### config.mk
export PLATFORM = ihp-sg13g2
export DESIGN_NAME = io_uart_bridge
export DESIGN_NICKNAME = d
export VERILOG_FILES = /design/src/rtl/io_uart_bridge.sv
export SDC_FILE = /design/constraint.sdc
export NUM_CORES = 1
export LEC_CHECK = 0
export ABC_AREA = 1
export BUFFER_PORTS_ARGS = -buffer_cell sg13g2_buf_4
export CORE_ASPECT_RATIO = 1.2
export CORE_UTILIZATION = 50
export CTS_CLUSTER_SIZE = 7
export DETAILED_ROUTE_END_ITERATION = 6
export GPL_ROUTABILITY_DRIVEN = 0
export GPL_TIMING_DRIVEN = 0
export PLACE_DENSITY = 0.75
export SKIP_LAST_GASP = 1
export SLEW_MARGIN = 5
export SYNTH_ARGS = -nofsm -noshare
export SYNTH_HDL_FRONTEND = slang
export SYNTH_SLANG_ARGS = --single-unit
### constraint.sdc
create_clock -name clk -period 2.2 [get_ports clk]
set_clock_uncertainty 0.15 [all_clocks]
set_input_delay 0.44 -clock clk [delete_from_list [all_inputs] [get_ports clk]]
set_output_delay 0.44 -clock clk [all_outputs]
set_load 0.005 [all_outputs]
### src/rtl/io_uart_bridge.sv
// io_uart_bridge: device endpoint for the CPU's 16-bit parallel I/O port.
// Bytes are handed over with toggle handshakes, buffered in TX/RX FIFOs, and
// exchanged with an external device as 8N1 serial frames on txd/rxd.
module io_uart_bridge #(
  parameter int CLKS_PER_BIT = 16,
  parameter int FIFO_DEPTH   = 8
) (
  input  logic        clk,
  input  logic        reset,
  input  logic [15:0] ioOut,
  output logic [15:0] ioIn,
  output logic        txd,
  input  logic        rxd
);

  localparam int BAUD_W = $clog2(CLKS_PER_BIT);
  localparam int PTR_W  = $clog2(FIFO_DEPTH);
  localparam int CNT_W  = PTR_W + 1;

  localparam logic [BAUD_W-1:0] BAUD_LAST = BAUD_W'(CLKS_PER_BIT - 1);
  localparam logic [BAUD_W-1:0] BAUD_HALF = BAUD_W'(CLKS_PER_BIT / 2 - 1);
  localparam logic [CNT_W-1:0]  CNT_FULL  = CNT_W'(FIFO_DEPTH);

  typedef enum logic [1:0] {TX_IDLE, TX_START, TX_DATA, TX_STOP} tx_state_t;
  typedef enum logic [1:0] {RX_IDLE, RX_START, RX_DATA, RX_STOP} rx_state_t;

  // CPU side
  logic [15:0] cpu_q;
  logic        tx_prev;
  logic        rx_prev;
  logic        ovr_flag;
  logic        fe_flag;
  logic        unused_cpu_bits;

  // TX FIFO and serializer
  logic [7:0]        tx_mem [FIFO_DEPTH];
  logic [PTR_W-1:0]  tx_wr;
  logic [PTR_W-1:0]  tx_rd;
  logic [CNT_W-1:0]  tx_count;
  logic [CNT_W-1:0]  tx_count_n;
  tx_state_t         tx_state;
  logic [BAUD_W-1:0] tx_baud;
  logic [2:0]        tx_bit;
  logic [7:0]        tx_shift;

  // RX FIFO and deserializer
  logic [7:0]        rx_mem [FIFO_DEPTH];
  logic [PTR_W-1:0]  rx_wr;
  logic [PTR_W-1:0]  rx_rd;
  logic [PTR_W-1:0]  rx_rd_n;
  logic [CNT_W-1:0]  rx_count;
  logic [CNT_W-1:0]  rx_count_n;
  rx_state_t         rx_state;
  logic [BAUD_W-1:0] rx_baud;
  logic [2:0]        rx_bit;
  logic [7:0]        rx_shift;
  logic              rx_break;
  logic              rxd_s1;
  logic              rxd_s2;

  // Per-edge events
  logic       tx_req;
  logic       rx_req;
  logic       tx_full;
  logic       rx_full;
  logic       tx_pop;
  logic       tx_push;
  logic       tx_drop;
  logic       rx_pop;
  logic       rx_frame_done;
  logic       rx_push;
  logic       rx_drop;
  logic       fe_set;
  logic       ovr_n;
  logic       fe_n;
  logic [7:0] rx_head_n;

  // Port bits 12:8 carry nothing for this device
  assign unused_cpu_bits = ^cpu_q[12:8];

  // Decode handshake requests and FIFO traffic for the current edge
  always_comb begin
    tx_req  = cpu_q[15] != tx_prev;
    rx_req  = cpu_q[14] != rx_prev;
    tx_full = tx_count == CNT_FULL;
    rx_full = rx_count == CNT_FULL;

    // The serializer takes a byte whenever it is idle or just finishing a stop bit
    tx_pop  = (tx_count != '0) &&
              ((tx_state == TX_IDLE) || ((tx_state == TX_STOP) && (tx_baud == BAUD_LAST)));
    tx_push = tx_req && (!tx_full || tx_pop);
    tx_drop = tx_req && tx_full && !tx_pop;

    rx_pop        = rx_req && (rx_count != '0);
    rx_frame_done = (rx_state == RX_STOP) && !rx_break && (rx_baud == BAUD_LAST);
    rx_push       = rx_frame_done && rxd_s2 && (!rx_full || rx_pop);
    rx_drop       = rx_frame_done && rxd_s2 && rx_full && !rx_pop;
    fe_set        = rx_frame_done && !rxd_s2;
  end

  // Next FIFO occupancy, sticky flags and RX head as they will stand after this edge
  always_comb begin
    tx_count_n = tx_count;
    if (tx_push && !tx_pop) begin
      tx_count_n = tx_count + 1'b1;
    end else if (!tx_push && tx_pop) begin
      tx_count_n = tx_count - 1'b1;
    end

    rx_count_n = rx_count;
    if (rx_push && !rx_pop) begin
      rx_count_n = rx_count + 1'b1;
    end else if (!rx_push && rx_pop) begin
      rx_count_n = rx_count - 1'b1;
    end

    rx_rd_n = rx_pop ? rx_rd + 1'b1 : rx_rd;

    // A byte landing in an otherwise empty FIFO is not in memory yet, so bypass it
    if (rx_count_n == '0) begin
      rx_head_n = 8'h00;
    end else if (rx_push && (rx_rd_n == rx_wr)) begin
      rx_head_n = rx_shift;
    end else begin
      rx_head_n = rx_mem[rx_rd_n];
    end

    ovr_n = ovr_flag;
    fe_n  = fe_flag;
    if (cpu_q[13]) begin
      ovr_n = 1'b0;
      fe_n  = 1'b0;
    end
    if (tx_drop || rx_drop) begin
      ovr_n = 1'b1;
    end
    if (fe_set) begin
      fe_n = 1'b1;
    end
  end

  // Register the CPU word on every edge, reset or not
  always_ff @(posedge clk) begin
    cpu_q <= ioOut;
  end

  // Two-flop synchronizer for the asynchronous serial input
  always_ff @(posedge clk) begin
    if (!reset) begin
      rxd_s1 <= 1'b1;
      rxd_s2 <= 1'b1;
    end else begin
      rxd_s1 <= rxd;
      rxd_s2 <= rxd_s1;
    end
  end

  // Handshake state, FIFO pointers/counts, stickies and the registered ioIn word
  always_ff @(posedge clk) begin
    if (!reset) begin
      tx_prev  <= ioOut[15];
      rx_prev  <= ioOut[14];
      tx_wr    <= '0;
      tx_rd    <= '0;
      tx_count <= '0;
      rx_wr    <= '0;
      rx_rd    <= '0;
      rx_count <= '0;
      ovr_flag <= 1'b0;
      fe_flag  <= 1'b0;
      ioIn     <= {ioOut[15:14], 14'b0};
    end else begin
      tx_prev  <= cpu_q[15];
      rx_prev  <= cpu_q[14];
      if (tx_push) begin
        tx_wr <= tx_wr + 1'b1;
      end
      if (tx_pop) begin
        tx_rd <= tx_rd + 1'b1;
      end
      tx_count <= tx_count_n;
      if (rx_push) begin
        rx_wr <= rx_wr + 1'b1;
      end
      rx_rd    <= rx_rd_n;
      rx_count <= rx_count_n;
      ovr_flag <= ovr_n;
      fe_flag  <= fe_n;
      ioIn     <= {cpu_q[15], cpu_q[14], tx_count_n == CNT_FULL, rx_count_n != '0,
                   ovr_n, fe_n, 2'b00, rx_head_n};
    end
  end

  // TX FIFO storage write
  always_ff @(posedge clk) begin
    if (reset && tx_push) begin
      tx_mem[tx_wr] <= cpu_q[7:0];
    end
  end

  // RX FIFO storage write
  always_ff @(posedge clk) begin
    if (reset && rx_push) begin
      rx_mem[rx_wr] <= rx_shift;
    end
  end

  // TX serializer: start bit, 8 data bits LSB first, stop bit, chaining frames back to back
  always_ff @(posedge clk) begin
    if (!reset) begin
      tx_state <= TX_IDLE;
      tx_baud  <= '0;
      tx_bit   <= '0;
      tx_shift <= '0;
      txd      <= 1'b1;
    end else begin
      case (tx_state)
        TX_IDLE: begin
          if (tx_pop) begin
            tx_shift <= tx_mem[tx_rd];
            tx_baud  <= '0;
            txd      <= 1'b0;
            tx_state <= TX_START;
          end
        end
        TX_START: begin
          if (tx_baud == BAUD_LAST) begin
            tx_baud  <= '0;
            tx_bit   <= '0;
            txd      <= tx_shift[0];
            tx_shift <= {1'b0, tx_shift[7:1]};
            tx_state <= TX_DATA;
          end else begin
            tx_baud <= tx_baud + 1'b1;
          end
        end
        TX_DATA: begin
          if (tx_baud == BAUD_LAST) begin
            tx_baud <= '0;
            if (tx_bit == 3'd7) begin
              txd      <= 1'b1;
              tx_state <= TX_STOP;
            end else begin
              tx_bit   <= tx_bit + 3'd1;
              txd      <= tx_shift[0];
              tx_shift <= {1'b0, tx_shift[7:1]};
            end
          end else begin
            tx_baud <= tx_baud + 1'b1;
          end
        end
        TX_STOP: begin
          if (tx_baud == BAUD_LAST) begin
            tx_baud <= '0;
            if (tx_pop) begin
              tx_shift <= tx_mem[tx_rd];
              txd      <= 1'b0;
              tx_state <= TX_START;
            end else begin
              tx_state <= TX_IDLE;
            end
          end else begin
            tx_baud <= tx_baud + 1'b1;
          end
        end
        default: begin
          tx_state <= TX_IDLE;
          txd      <= 1'b1;
        end
      endcase
    end
  end

  // RX deserializer: mid-bit sampling, glitch rejection, framing-error recovery
  always_ff @(posedge clk) begin
    if (!reset) begin
      rx_state <= RX_IDLE;
      rx_baud  <= '0;
      rx_bit   <= '0;
      rx_shift <= '0;
      rx_break <= 1'b0;
    end else begin
      case (rx_state)
        RX_IDLE: begin
          if (!rxd_s2) begin
            rx_baud  <= '0;
            rx_state <= RX_START;
          end
        end
        RX_START: begin
          if (rx_baud == BAUD_HALF) begin
            rx_baud <= '0;
            rx_bit  <= '0;
            if (!rxd_s2) begin
              rx_state <= RX_DATA;
            end else begin
              rx_state <= RX_IDLE;
            end
          end else begin
            rx_baud <= rx_baud + 1'b1;
          end
        end
        RX_DATA: begin
          if (rx_baud == BAUD_LAST) begin
            rx_baud  <= '0;
            rx_shift <= {rxd_s2, rx_shift[7:1]};
            if (rx_bit == 3'd7) begin
              rx_state <= RX_STOP;
            end else begin
              rx_bit <= rx_bit + 3'd1;
            end
          end else begin
            rx_baud <= rx_baud + 1'b1;
          end
        end
        RX_STOP: begin
          if (rx_break) begin
            if (rxd_s2) begin
              rx_break <= 1'b0;
              rx_state <= RX_IDLE;
            end
          end else if (rx_baud == BAUD_LAST) begin
            rx_baud <= '0;
            if (rxd_s2) begin
              rx_state <= RX_IDLE;
            end else begin
              rx_break <= 1'b1;
            end
          end else begin
            rx_baud <= rx_baud + 1'b1;
          end
        end
        default: begin
          rx_state <= RX_IDLE;
          rx_break <= 1'b0;
        end
      endcase
    end
  end

endmodule
==> results of run 1 <==
==> cell usage in the layout, fill, tap and decap left out <==
| master | n |
|---|---|
| a21oi_1 | 71 |
| a221oi_1 | 9 |
| a22oi_1 | 11 |
| and2_1 | 1 |
| buf_1 | 102 |
| buf_16 | 32 |
| buf_2 | 23 |
| buf_4 | 39 |
| buf_8 | 19 |
| dfrbpq_1 | 214 |
| inv_1 | 103 |
| inv_2 | 1 |
| inv_4 | 5 |
| mux2_1 | 2 |
| nand2_1 | 277 |
| nand2_2 | 15 |
| nand2b_1 | 21 |
| nand3_1 | 86 |
| nand4_1 | 7 |
| nor2_1 | 55 |
| nor2_2 | 7 |
| nor2b_1 | 15 |
| nor3_1 | 12 |
| nor3_2 | 3 |
| nor4_2 | 2 |
| o21ai_1 | 187 |
| or2_1 | 1 |
| tiehi | 214 |
| tielo | 2 |
| xnor2_1 | 6 |
| xor2_1 | 1 |
==> flip-flops by register name, summed over array words and instances, names as in the netlist, 8 cells and up, named ones only <==
register  flops
rx_shift      8
ioIn         14
rx_mem       64
tx_mem       64
cpu_q        11
tx_shift      8
==> per-stage QoR <==
stage / cell area (sq um) / utilization / instances / TNS [ns] / total power (uW)
6_report: 22870 / 0.6244 / 1543 / 0 / 11870
5_1_grt: 22870 / 0.6244 / 1543 / -0.004829 / 12370
4_1_cts: 22740 / 0.6208 / 1529 / 0 / 11910
3_5_place_dp: 21050 / 0.5747 / 1487 / 0 / 8298
3_3_place_gp: 20640 / 0.5634 / 1430 / 0 / 8187
2_1_floorplan: 20240 / - / 1403 / 0 / 7635
==> critical path, stage by stage, from the launching register on <==
cell and delay [ns]:
dfrbpq_1 0.19, buf_8 0.08, nand2_1 0.11, nor2_1 0.11, nand3_1 0.11, inv_1 0.06, nand2_1 0.14, nor2_2 0.15
nand4_1 0.26, buf_2 0.18, buf_2 0.10, buf_1 0.13, o21ai_1 0.10
==> kinds of logic after synthesis <==
logic type / after synthesis / share of synthesized area
compound gates: 278 / 0.1386
other cells: 2 / 0.0007766
simple gates: 502 / 0.2164
flops: 214 / 0.5609
xor+xnor: 7 / 0.005436
mux: 2 / 0.001942
buf+inv: 184 / 0.07592
==> layout make-up <==
type,instances,area (sq um)
tie,216,1568
sequential,214,10480
buffer,75,796.5
timing repair buffer,98,930.8
inverter,109,622.3
fill,1898,13760
multi-input combinational,789,6780
clock buffer,42,1687
==> what timing repair did <==
item / in CTS / in global routing
gates resized for setup: 0 / 3
setup endpoints to repair: 0 / 33
setup buffers: 0 / 14
==> worst max-delay path by stage <==
stage / from / endpoint / slack (ns) / cells after the start
finish: rx_state[1]$_SDFFE_PN0P_ / rx_mem[5][7]$_DFFE_PP_ / 0.19 / 12
global route: cpu_q[14]$_DFF_P_ / ioIn[7]$_SDFF_PP0_ / -0.004 / 15
CTS: tx_baud[0]$_SDFFE_PN0P_ / tx_mem[1][7]$_DFFE_PP_ / 0.03 / 14
detailed placement: tx_baud[0]$_SDFFE_PN0P_ / tx_mem[1][7]$_DFFE_PP_ / 0.07 / 14
global placement: rx_baud[0]$_SDFFE_PN0P_ / rx_mem[5][3]$_DFFE_PP_ / 0.34 / 10
floorplan: tx_state[0]$_SDFFE_PN0P_ / tx_mem[0][6]$_DFFE_PP_ / 0.66 / 13
==> routing by layer <==
layer | global-route usage | vias to the layer above
Metal2 | 0.2332 | 3678
Metal5 | 0 | -
Metal1 | - | 4562
Metal4 | 0 | 4
Metal3 | 0.1247 | 280
==> power breakdown <==
group | internal [uW] | total, uW | switching, uW
clock | 2440 | 3590 | 1150
combinational | 838 | 2080 | 1240
sequential | 6040 | 6200 | 160
total | 9320 | 11900 | 2550
==> out/summary.txt, run 1 <==
Routed wl Metal3 -> 13,310 um
Clock-pin slew of the registers on the worst-case setup and hold paths -> 0.02 ns
CP Max Fanout -> 8
Worst Hold Launch -> ioOut[13]
Dominant cells by area after synthesis -> dfrbpq_1 (56%), nand2_1 (11%), o21ai_1 (9.1%), nand3_1 (4.2%), a21oi_1 (3.4%)
Hold-critical path endpoint -> cpu_q[13]$_DFF_P_
Detailed-route via count -> 8,524
Metal2 wire length -> 18,420 um
Predominant post-synthesis flop cell -> dfrbpq_1
Row cnt -> 55
Unrepaired setup endpoints after global routing -> true
RR Endpoint -> rx_mem[5][7]$_DFFE_PP_
Seq/Total Area, Yosys -> 0.5609
Die area -> 52,200 sq um
Clock Latency Late Sink -> 0.28 ns
Share of layout cells above drive strength 1 -> 0.09462
Max-slew headroom -> 0.8776
Hold buffers post-CTS -> 0
Top cell type's share of synthesized area -> 0.5609
Setup WS post-layout -> 0.1943 ns
WP data arrival -> 2.00 ns
GRT Overall Usage -> 0.08661
Vias in the first global route -> 8,342
1st-iter DRT viols -> 462
DIE WIDTH -> 211.5 um
Die height -> 246.8 um
Router iterations before antenna repair -> 4
Max-fanout violation count -> 0
Max Clk Rate -> 498.6 MHz
Synth unique cells -> 30
Min Hold Slack -> 0.09657 ns
CTS tree -> done
Worst setup SP type -> flip-flop
# setup viols final -> 0
LEAKAGE -> 0.9843 uW
Tcrit/Tclk final -> 0.9117
Starting Density -> 0.5103
Hold path cells -> 1
Remaining Overflow, GRT -> 0
Min Tclk post-route -> 2.006 ns
Yosys top cell by area -> dfrbpq_1
Clock buffer depth -> 3
WL per Instance -> 21.83 um
Cts bufs inserted -> 40
CTS HTree Levels -> 3
CORE AREA -> 36,620 sq um
Worst hold path type -> input pin to flip-flop
Fin. Hold Viols -> 0
Status -> complete, no violations
Root Buffer -> buf_8
Largest net degree at the start of global routing -> 9
Pwr dens -> 519.0 nW/um^2
DR vias/cell -> 5.524
Crit. End Element -> flip-flop
Synth Register Bits -> 214
Clock sinks -> 214
Most instantiated cells after synthesis -> nand2_1 (277), dfrbpq_1 (214), o21ai_1 (187)
Register-to-Register Path Depth -> 12
Worst slack, placed -> 0.06585 ns
Top-count cell post-synth -> nand2_1
Port Buffers -> 27
Inserted Diodes -> 0
Syn-to-layout area delta -> 22.36%
Initial antenna violation count -> 0
FF-to-FF Start -> rx_state[1]$_SDFFE_PN0P_
Mapped cell area -> 18,690 sq um
Max_cap viols -> 0
Global-route wire length before repair -> 53,900 um
CP Data Required Time -> 2.20 ns
Worst Tran Pin Value -> 0.3070 ns
Final wirelength -> 33,690 um
Final Max Slew Viols -> 0
Dpl hpwl -> 25,990 um
WS Path Type -> flip-flop to flip-flop
Metal4 WL -> 1943 um
Post-route DRC -> 0
Tap cell count -> 0
Ys Warns -> 1
Worst VDD drop -> 0.008916 V
Worst R2R Setup Slack -> 0.19 ns
Antenna-violating nets left -> 0
Uppermost routed layer -> Metal5
Final net count -> 1,562
Post-synthesis area per instance -> 15.72 sq um
Syn Inst Count -> 1,189
IO Count -> 36
(Power assumes the default switching activity.)
==> run 2: changes to the inputs <==
--- a/config.mk
+++ b/config.mk
@@ -5,10 +5,11 @@
 export SDC_FILE = /design/constraint.sdc
 export NUM_CORES = 1
 export LEC_CHECK = 0
-export ABC_AREA = 1
+export ABC_AREA = 0
 export BUFFER_PORTS_ARGS = -buffer_cell sg13g2_buf_4
 export CORE_ASPECT_RATIO = 1.2
 export CORE_UTILIZATION = 50
+export CTS_CLUSTER_DIAMETER = 200
 export CTS_CLUSTER_SIZE = 7
 export DETAILED_ROUTE_END_ITERATION = 6
 export GPL_ROUTABILITY_DRIVEN = 0
==> out/summary.txt, run 2 <==
Status -> complete, no violations
Critical Path, Cell by Cell -> buf_2 > buf_1 > nor4_2 > nor3_1 > buf_2 > buf_1 > nor2_1 > xnor2_1 > or3_1 > buf_2 > a221oi_1
Die area -> 54,010 sq um (+3.5%)
Compound-cell area share of the yosys netlist -> 0.06992 (-0.06869)
CORE AREA -> 38,000 sq um (+3.8%)
Most used cell, CP -> buf_2
Mapped cell area -> 19,460 sq um (+4.1%)
Max_cap viols -> 0 (unchanged)
Worst hold path type -> input pin to flip-flop
Remaining Overflow, GRT -> 0 (unchanged)
Tap cell count -> 0 (unchanged)
Router iterations before antenna repair -> 5 (+1)
Setup_tns -> 0 ns (unchanged)
1st-iter DRT viols -> 526 (+14%)
Largest net degree at the start of global routing -> 9 (unchanged)
Setup WS post-layout -> 0.1161 ns (-0.07822 ns)
Seq pwr share -> 0.537 (+0.015)
Worst path bufs/invs -> 5 (unchanged)
Syn-to-layout area delta -> 20.20%
Row cnt -> 56 (+1.8%)
Detailed-route via count -> 7,773 (-8.8%)
Commonest non-fill, non-tap cells in the layout -> dfrbpq_1 (214), tiehi (214), mux2_1 (173)
Hold buffers post-CTS -> 0 (unchanged)
Delay-heaviest family, CP -> simple AND/OR/NAND/NOR gates
WS Path Type -> flip-flop to flip-flop
Starting Density -> 0.5121 (+0.001750)
Synth Register Bits -> 214 (unchanged)
Sw frac -> 0.1914 (-0.02368)
Max-slew headroom -> 0.8023 (-0.07524)
Net switching power -> 2154 uW (-16%)
Total chip power -> 11,260 uW (-5.2%)
Mux cell area share after synthesis -> 0.1926 (+0.1907)
Clock power share -> 0.322 (+0.020)
Max-fanout violation count -> 0 (unchanged)
Crit. End Element -> flip-flop
Yosys top cell by area -> dfrbpq_1
Comb pwr share -> 0.141 (-0.034)
Port Buffers -> 27 (unchanged)
LEAKAGE -> 1.062 uW (+7.9%)
Pwr dens -> 481.3 nW/um^2 (-7.3%)
Largest family of logic cells by synthesized area -> multiplexers
P_int -> 9101 uW (-2.3%)
GRT Overall Usage -> 0.08438 (-0.002236)
DIE WIDTH -> 215.1 um (+1.7%)
Worst setup SP type -> flip-flop
Top Registers -> rx_mem: 64 flops, tx_mem: 64 flops, ioIn: 14 flops
Dpl hpwl -> 24,990 um (-3.8%)
Global-route wire length before repair -> 53,260 um (-1.2%)
Ys Warns -> 1 (unchanged)
Final net count -> 1,313 (-16%)
WL per Instance -> 26.07 um (+19%)
Clock buffer depth -> 3 (unchanged)
Synth unique cells -> 39 (+30%)
Max Clk Rate -> 479.9 MHz (-3.8%)
CP Max Fanout -> 8 (unchanged)
Worst Tran Pin Value -> 0.4957 ns (+0.1887 ns)
Cts bufs inserted -> 40 (unchanged)
Clock sinks -> 214 (unchanged)
Seq/Total Area, Yosys -> 0.5387 (-0.02218)
CTS HTree Levels -> 3 (unchanged)
Post-route DRC -> 0 (unchanged)
Final Max Slew Viols -> 0 (unchanged)
Unrepaired setup endpoints after global routing -> false
Dpl cells -> 1,252 (-16%)
Tcrit/Tclk final -> 0.9472 (+0.03556)
Crit-path slowest cell -> nor4_2
Top-count cell post-synth -> dfrbpq_1
Worst VDD drop -> 0.01049 V (+18%)
# setup viols final -> 0 (unchanged)
CP peak stage delay -> 0.26 ns (about the same)
Most instantiated cells after synthesis -> dfrbpq_1 (214), mux2_1 (173), nor2_1 (65)
Predominant post-synthesis flop cell -> dfrbpq_1
Post-synthesis area per instance -> 20.02 sq um (+27%)
Clock Latency Late Sink -> 0.29 ns (about the same)
Post-synthesis simple-gate area fraction -> 0.1223 (-0.09406)
CTS tree -> done
Clock-pin slew of the registers on the worst-case setup and hold paths -> 0.03 ns (about the same)
Inserted Diodes -> 0 (unchanged)
Root Buffer -> buf_8
Top cell type's share of synthesized area -> 0.5387 (-0.02218)
Fin. Hold Viols -> 0 (unchanged)
Initial antenna violation count -> 0 (unchanged)
Dominant cells by area after synthesis -> dfrbpq_1 (54%), mux2_1 (16%), mux4_1 (3.1%), o21ai_1 (2.8%), nor2_1 (2.4%)
Syn Inst Count -> 972 (-18%)
Vias in the first global route -> 7,905 (-5.2%)
IO Count -> 36 (unchanged)
Min Tclk post-route -> 2.084 ns (+0.07822 ns)
Final wirelength -> 33,740 um (+0.16%)
CP Data Required Time -> 2.17 ns (-0.03 ns)
Non-filler cells, final -> 1,294 (-16%)
Worst slack, placed -> 0.04497 ns (-0.02088 ns)
Antenna-violating nets left -> 0 (unchanged)
WP data arrival -> 2.05 ns (+0.05 ns)
DR vias/cell -> 6.007 (+8.7%)
Die height -> 251.1 um (+1.7%)
FILL cells -> 1,865 (-1.7%)
XOR/XNOR share of the synthesized area -> 0.01716 (+0.01172)
Share of layout cells above drive strength 1 -> 0.09815 (+0.003524)
-- run 2: cell count changes after synthesis, sizes merged, moves of 22 or more --
cell / delta
o21ai: -128
nand2: -231
inv: -72
a21oi: -22
nand3: -39
mux2: +171
buf: +28
-- run 2: metrics by stage --
| step | utilization | area [sq um] | hold slack (ns) |
|---|---|---|---|
| after floorplan | - | 21010 | 0.1026 |
| after global placement | 0.5633 | 21400 | 0.1051 |
| after detailed placement | 0.5707 | 21690 | 0.1070 |
| after CTS | 0.6151 | 23370 | 0.06470 |
| after global routing | 0.6155 | 23390 | 0.05314 |
| final | 0.6155 | 23390 | 0.09249 |
-- run 2: path summary, 6_finish.rpt --
path	slack, ns	end	cells past startpoint	startpoint
min	0.09	cpu_q[7]$_DFF_P_	1	ioOut[7]
max	0.12	ioIn[1]$_SDFF_PP0_	11	rx_count[0]$_SDFF_PN0_
max reg2reg	0.12	ioIn[1]$_SDFF_PP0_	11	rx_count[0]$_SDFF_PN0_
min reg2reg	0.11	rxd_s2$_SDFF_PN1_	1	rxd_s1$_SDFF_PN1_
-- run 2: kinds of logic (layout without fill, tap and decap cells) --
family                 count (synthesis)  in the layout
AO/OA/AOI/OAI                        136            136
XOR/XNOR                              23             23
buffers and inverters                140            248
flip-flops                           214            214
multiplexers                         189            189
other                                  2            216
AND/OR/NAND/NOR                      268            268
-- run 2: layer usage --
layer | global-route usage | wire [um] | vias up
Metal1 | - | - | 4013
Metal2 | 0.2195 | 18360 | 3498
Metal3 | 0.1228 | 13610 | 256
Metal4 | 0.005353 | 1765 | 6
Metal5 | 0 | 10 | -
-- run 2: what timing repair did --
item / in CTS / in global routing
endpoints found under the hold margin: 0 / 0
setup buffers: 0 / 0
gates resized for setup: 0 / 3
endpoints found under the setup margin: 0 / 8
-- run 2: worst register-to-register path, delay by kind of cell (launching register included) --
kind | cells | stage delay, ns
AND/OR/NAND/NOR | 4 | 0.68
buffers and inverters | 5 | 0.60
AO/OA/AOI/OAI | 1 | 0.21
flip-flops | 1 | 0.16
XOR/XNOR | 1 | 0.10
-- run 2: final cells by class --
type	instances	area (sq um)	area share
buffer	103	934.4	0.03995
clock buffer	42	1687	0.07214
inverter	37	203.2	0.008688
multi-input combinational	616	7835	0.3350
sequential	214	10480	0.4482
tie	216	1568	0.06702
timing repair buffer	66	678.6	0.02901
-- run 2: power by group through the flow --
stage | Clock [uW] | Combinational, uW | Sequential [uW]
after floorplan | 0 | 1200 | 6040
after global placement | 0 | 1450 | 6080
after detailed placement | 0 | 1540 | 6090
after CTS | 3650 | 1560 | 6050
after global routing | 3800 | 1720 | 6080
final | 3620 | 1590 | 6050
==> run 3: changes to the inputs <==
--- a/config.mk
+++ b/config.mk
@@ -8,13 +8,13 @@
 export ABC_AREA = 0
 export BUFFER_PORTS_ARGS = -buffer_cell sg13g2_buf_4
 export CORE_ASPECT_RATIO = 1.2
-export CORE_UTILIZATION = 50
+export CORE_UTILIZATION = 55
 export CTS_CLUSTER_DIAMETER = 200
 export CTS_CLUSTER_SIZE = 7
 export DETAILED_ROUTE_END_ITERATION = 6
 export GPL_ROUTABILITY_DRIVEN = 0
 export GPL_TIMING_DRIVEN = 0
-export PLACE_DENSITY = 0.75
+export PLACE_DENSITY = 0.81
 export SKIP_LAST_GASP = 1
 export SLEW_MARGIN = 5
 export SYNTH_ARGS = -nofsm -noshare
==> out/summary.txt, run 3 (synthesis results as in run 2) <==
Worst hold path type -> input pin to flip-flop
Largest net degree at the start of global routing -> 9 (unchanged)
DR vias/cell -> 6.069 (+1.0%)
Max-fanout violation count -> 0 (unchanged)
DIE WIDTH -> 206.7 um (-3.9%)
Worst Hold Launch -> ioOut[13]
Final Max Slew Viols -> 0 (unchanged)
Pwr dens -> 480.6 nW/um^2 (-0.15%)
CTS HTree Levels -> 3 (unchanged)
Finished layout cell area -> 23,410 sq um (+0.11%)
Initial antenna violation count -> 0 (unchanged)
Tcrit/Tclk final -> 0.9771 (+0.02989)
Status -> complete, no violations
Hold buffers post-CTS -> 0 (unchanged)
Tap cell count -> 0 (unchanged)
Row cnt -> 54 (-3.6%)
Register-to-Register Path Depth -> 10 (-1)
Metal4 WL -> 2049 um (+16%)
Clock Latency Late Sink -> 0.29 ns (about the same)
1st-iter DRT viols -> 594 (+13%)
Worst R2R Setup Slack -> 0.05 ns (-0.07 ns)
CTS tree -> done
Hold-critical path endpoint -> cpu_q[13]$_DFF_P_
Dpl hpwl -> 24,820 um (-0.69%)
Clock buffer depth -> 3 (unchanged)
Clock-pin slew of the registers on the worst-case setup and hold paths -> 0.02 ns (about the same)
FF-to-FF Start -> cpu_q[14]$_DFF_P_
Clock sinks -> 214 (unchanged)
GRT Overall Usage -> 0.09064 (+0.006263)
Worst VDD drop -> 0.02543 V (+140%)
Hold path cells -> 1 (unchanged)
Routed wl Metal3 -> 13,050 um (-4.1%)
CP Max Fanout -> 8 (unchanged)
Total chip power -> 11,250 uW (about the same)
Max Clk Rate -> 465.2 MHz (-3.1%)
CORE AREA -> 34,980 sq um (-8.0%)
WP data arrival -> 2.11 ns (+0.06 ns)
Root Buffer -> buf_8
LEAKAGE -> 0.8813 uW (-17%)
Worst setup SP type -> flip-flop
Max-slew headroom -> 0.7572 (-0.04512)
Post-route DRC -> 0 (unchanged)
RR Endpoint -> ioIn[6]$_SDFF_PP0_
# setup viols final -> 0 (unchanged)
Top Registers -> rx_mem: 64 flops, tx_mem: 64 flops, ioIn: 14 flops
Final net count -> 1,316 (+0.23%)
Port Buffers -> 27 (unchanged)
Detailed-route via count -> 7,871 (+1.3%)
Min Tclk post-route -> 2.150 ns (+0.06576 ns)
Remaining Overflow, GRT -> 0 (unchanged)
Syn-to-layout area delta -> 20.33%
Fin. Hold Viols -> 0 (unchanged)
Final wirelength -> 33,990 um (+0.74%)
WL per Instance -> 26.21 um (+0.51%)
Area of placed instances -> 21,690 sq um (unchanged)
Commonest non-fill, non-tap cells in the layout -> dfrbpq_1 (214), tiehi (214), mux2_1 (173)
Inserted Diodes -> 0 (unchanged)
CP Data Required Time -> 2.16 ns (about the same)
Starting Density -> 0.5563 (+0.04425)
Worst Tran Pin Value -> 0.6088 ns (+0.1131 ns)
IO Count -> 36 (unchanged)
Metal2 wire length -> 18,880 um (+2.9%)
Antenna-violating nets left -> 0 (unchanged)
Crit. End Element -> flip-flop
Worst slack, placed -> 0.03350 ns (-0.01147 ns)
WS Path Type -> flip-flop to flip-flop
Router iterations before antenna repair -> 5 (unchanged)
Cts bufs inserted -> 40 (unchanged)
Setup WS post-layout -> 0.05032 ns (-0.06576 ns)
Max_cap viols -> 0 (unchanged)
Die height -> 241.1 um (-4.0%)
Global-route wire length before repair -> 52,780 um (-0.89%)
Share of layout cells above drive strength 1 -> 0.09946 (+0.001315)
Unrepaired setup endpoints after global routing -> true
Die area -> 49,830 sq um (-7.7%)
Vias in the first global route -> 7,732 (-2.2%)
run 3: metrics by stage:
stage | instances | util | TNS, ns | hold slack [ns]
6_report | 1297 | 0.6694 | 0 | 0.09345
5_1_grt | 1297 | 0.6694 | -0.03189 | 0.05474
4_1_cts | 1294 | 0.6686 | 0 | 0.06736
3_5_place_dp | 1252 | 0.6200 | 0 | 0.1102
3_3_place_gp | 1213 | 0.6119 | 0 | 0.1040
2_1_floorplan | 1186 | - | 0 | 0.1026
run 3: layer usage:
layer	vias up	global-route usage	part of all wire
Metal2	3547	0.2444	0.56
Metal4	2	0.005541	0.060
Metal3	291	0.1250	0.38
Metal1	4031	-	-
Metal5	-	0	0.00021
run 3: how the worst max path moves through the flow:
| stage | from | end | slack, ns |
|---|---|---|---|
| final | cpu_q[14]$_DFF_P_ | ioIn[6]$_SDFF_PP0_ | 0.05 |
| after global routing | cpu_q[14]$_DFF_P_ | ioIn[6]$_SDFF_PP0_ | -0.03 |
| after CTS | rx_count[0]$_SDFF_PN0_ | ioIn[6]$_SDFF_PP0_ | 0.05 |
| after detailed placement | cpu_q[14]$_DFF_P_ | ioIn[7]$_SDFF_PP0_ | 0.03 |
| after global placement | tx_baud[0]$_SDFFE_PN0P_ | tx_mem[7][3]$_DFFE_PP_ | 0.40 |
| after floorplan | tx_baud[0]$_SDFFE_PN0P_ | tx_mem[3][0]$_DFFE_PP_ | 0.66 |
run 3: cell type report:
class	count	area [sq um]
timing repair buffer	69	704.0
fill	1592	11560
clock buffer	42	1687
buffer	103	934.4
tie	216	1568
inverter	37	203.2
multi-input combinational	616	7835
sequential	214	10480
run 3: power breakdown:
group,switching (uW),internal (uW)
combinational,827,767
clock,1160,2440
sequential,158,5900
total,2150,9100
run 3: critical path: stages (launching register included):
cell	delay, ns
dfrbpq_1	0.20
xnor2_1	0.11
buf_2	0.10
buf_1	0.16
nor4_2	0.22
xnor2_1	0.14
buf_4	0.13
buf_1	0.26
mux2_1	0.19
a21oi_1	0.09
a221oi_1	0.23
run 3: what timing repair did:
| action | CTS | global route |
|---|---|---|
| setup buffers | 0 | 3 |
| endpoints found under the setup margin | 1 | 12 |
| pin swaps | 0 | 2 |
| hold endpoints to repair | 0 | 0 |
| resized for setup | 2 | 2 |
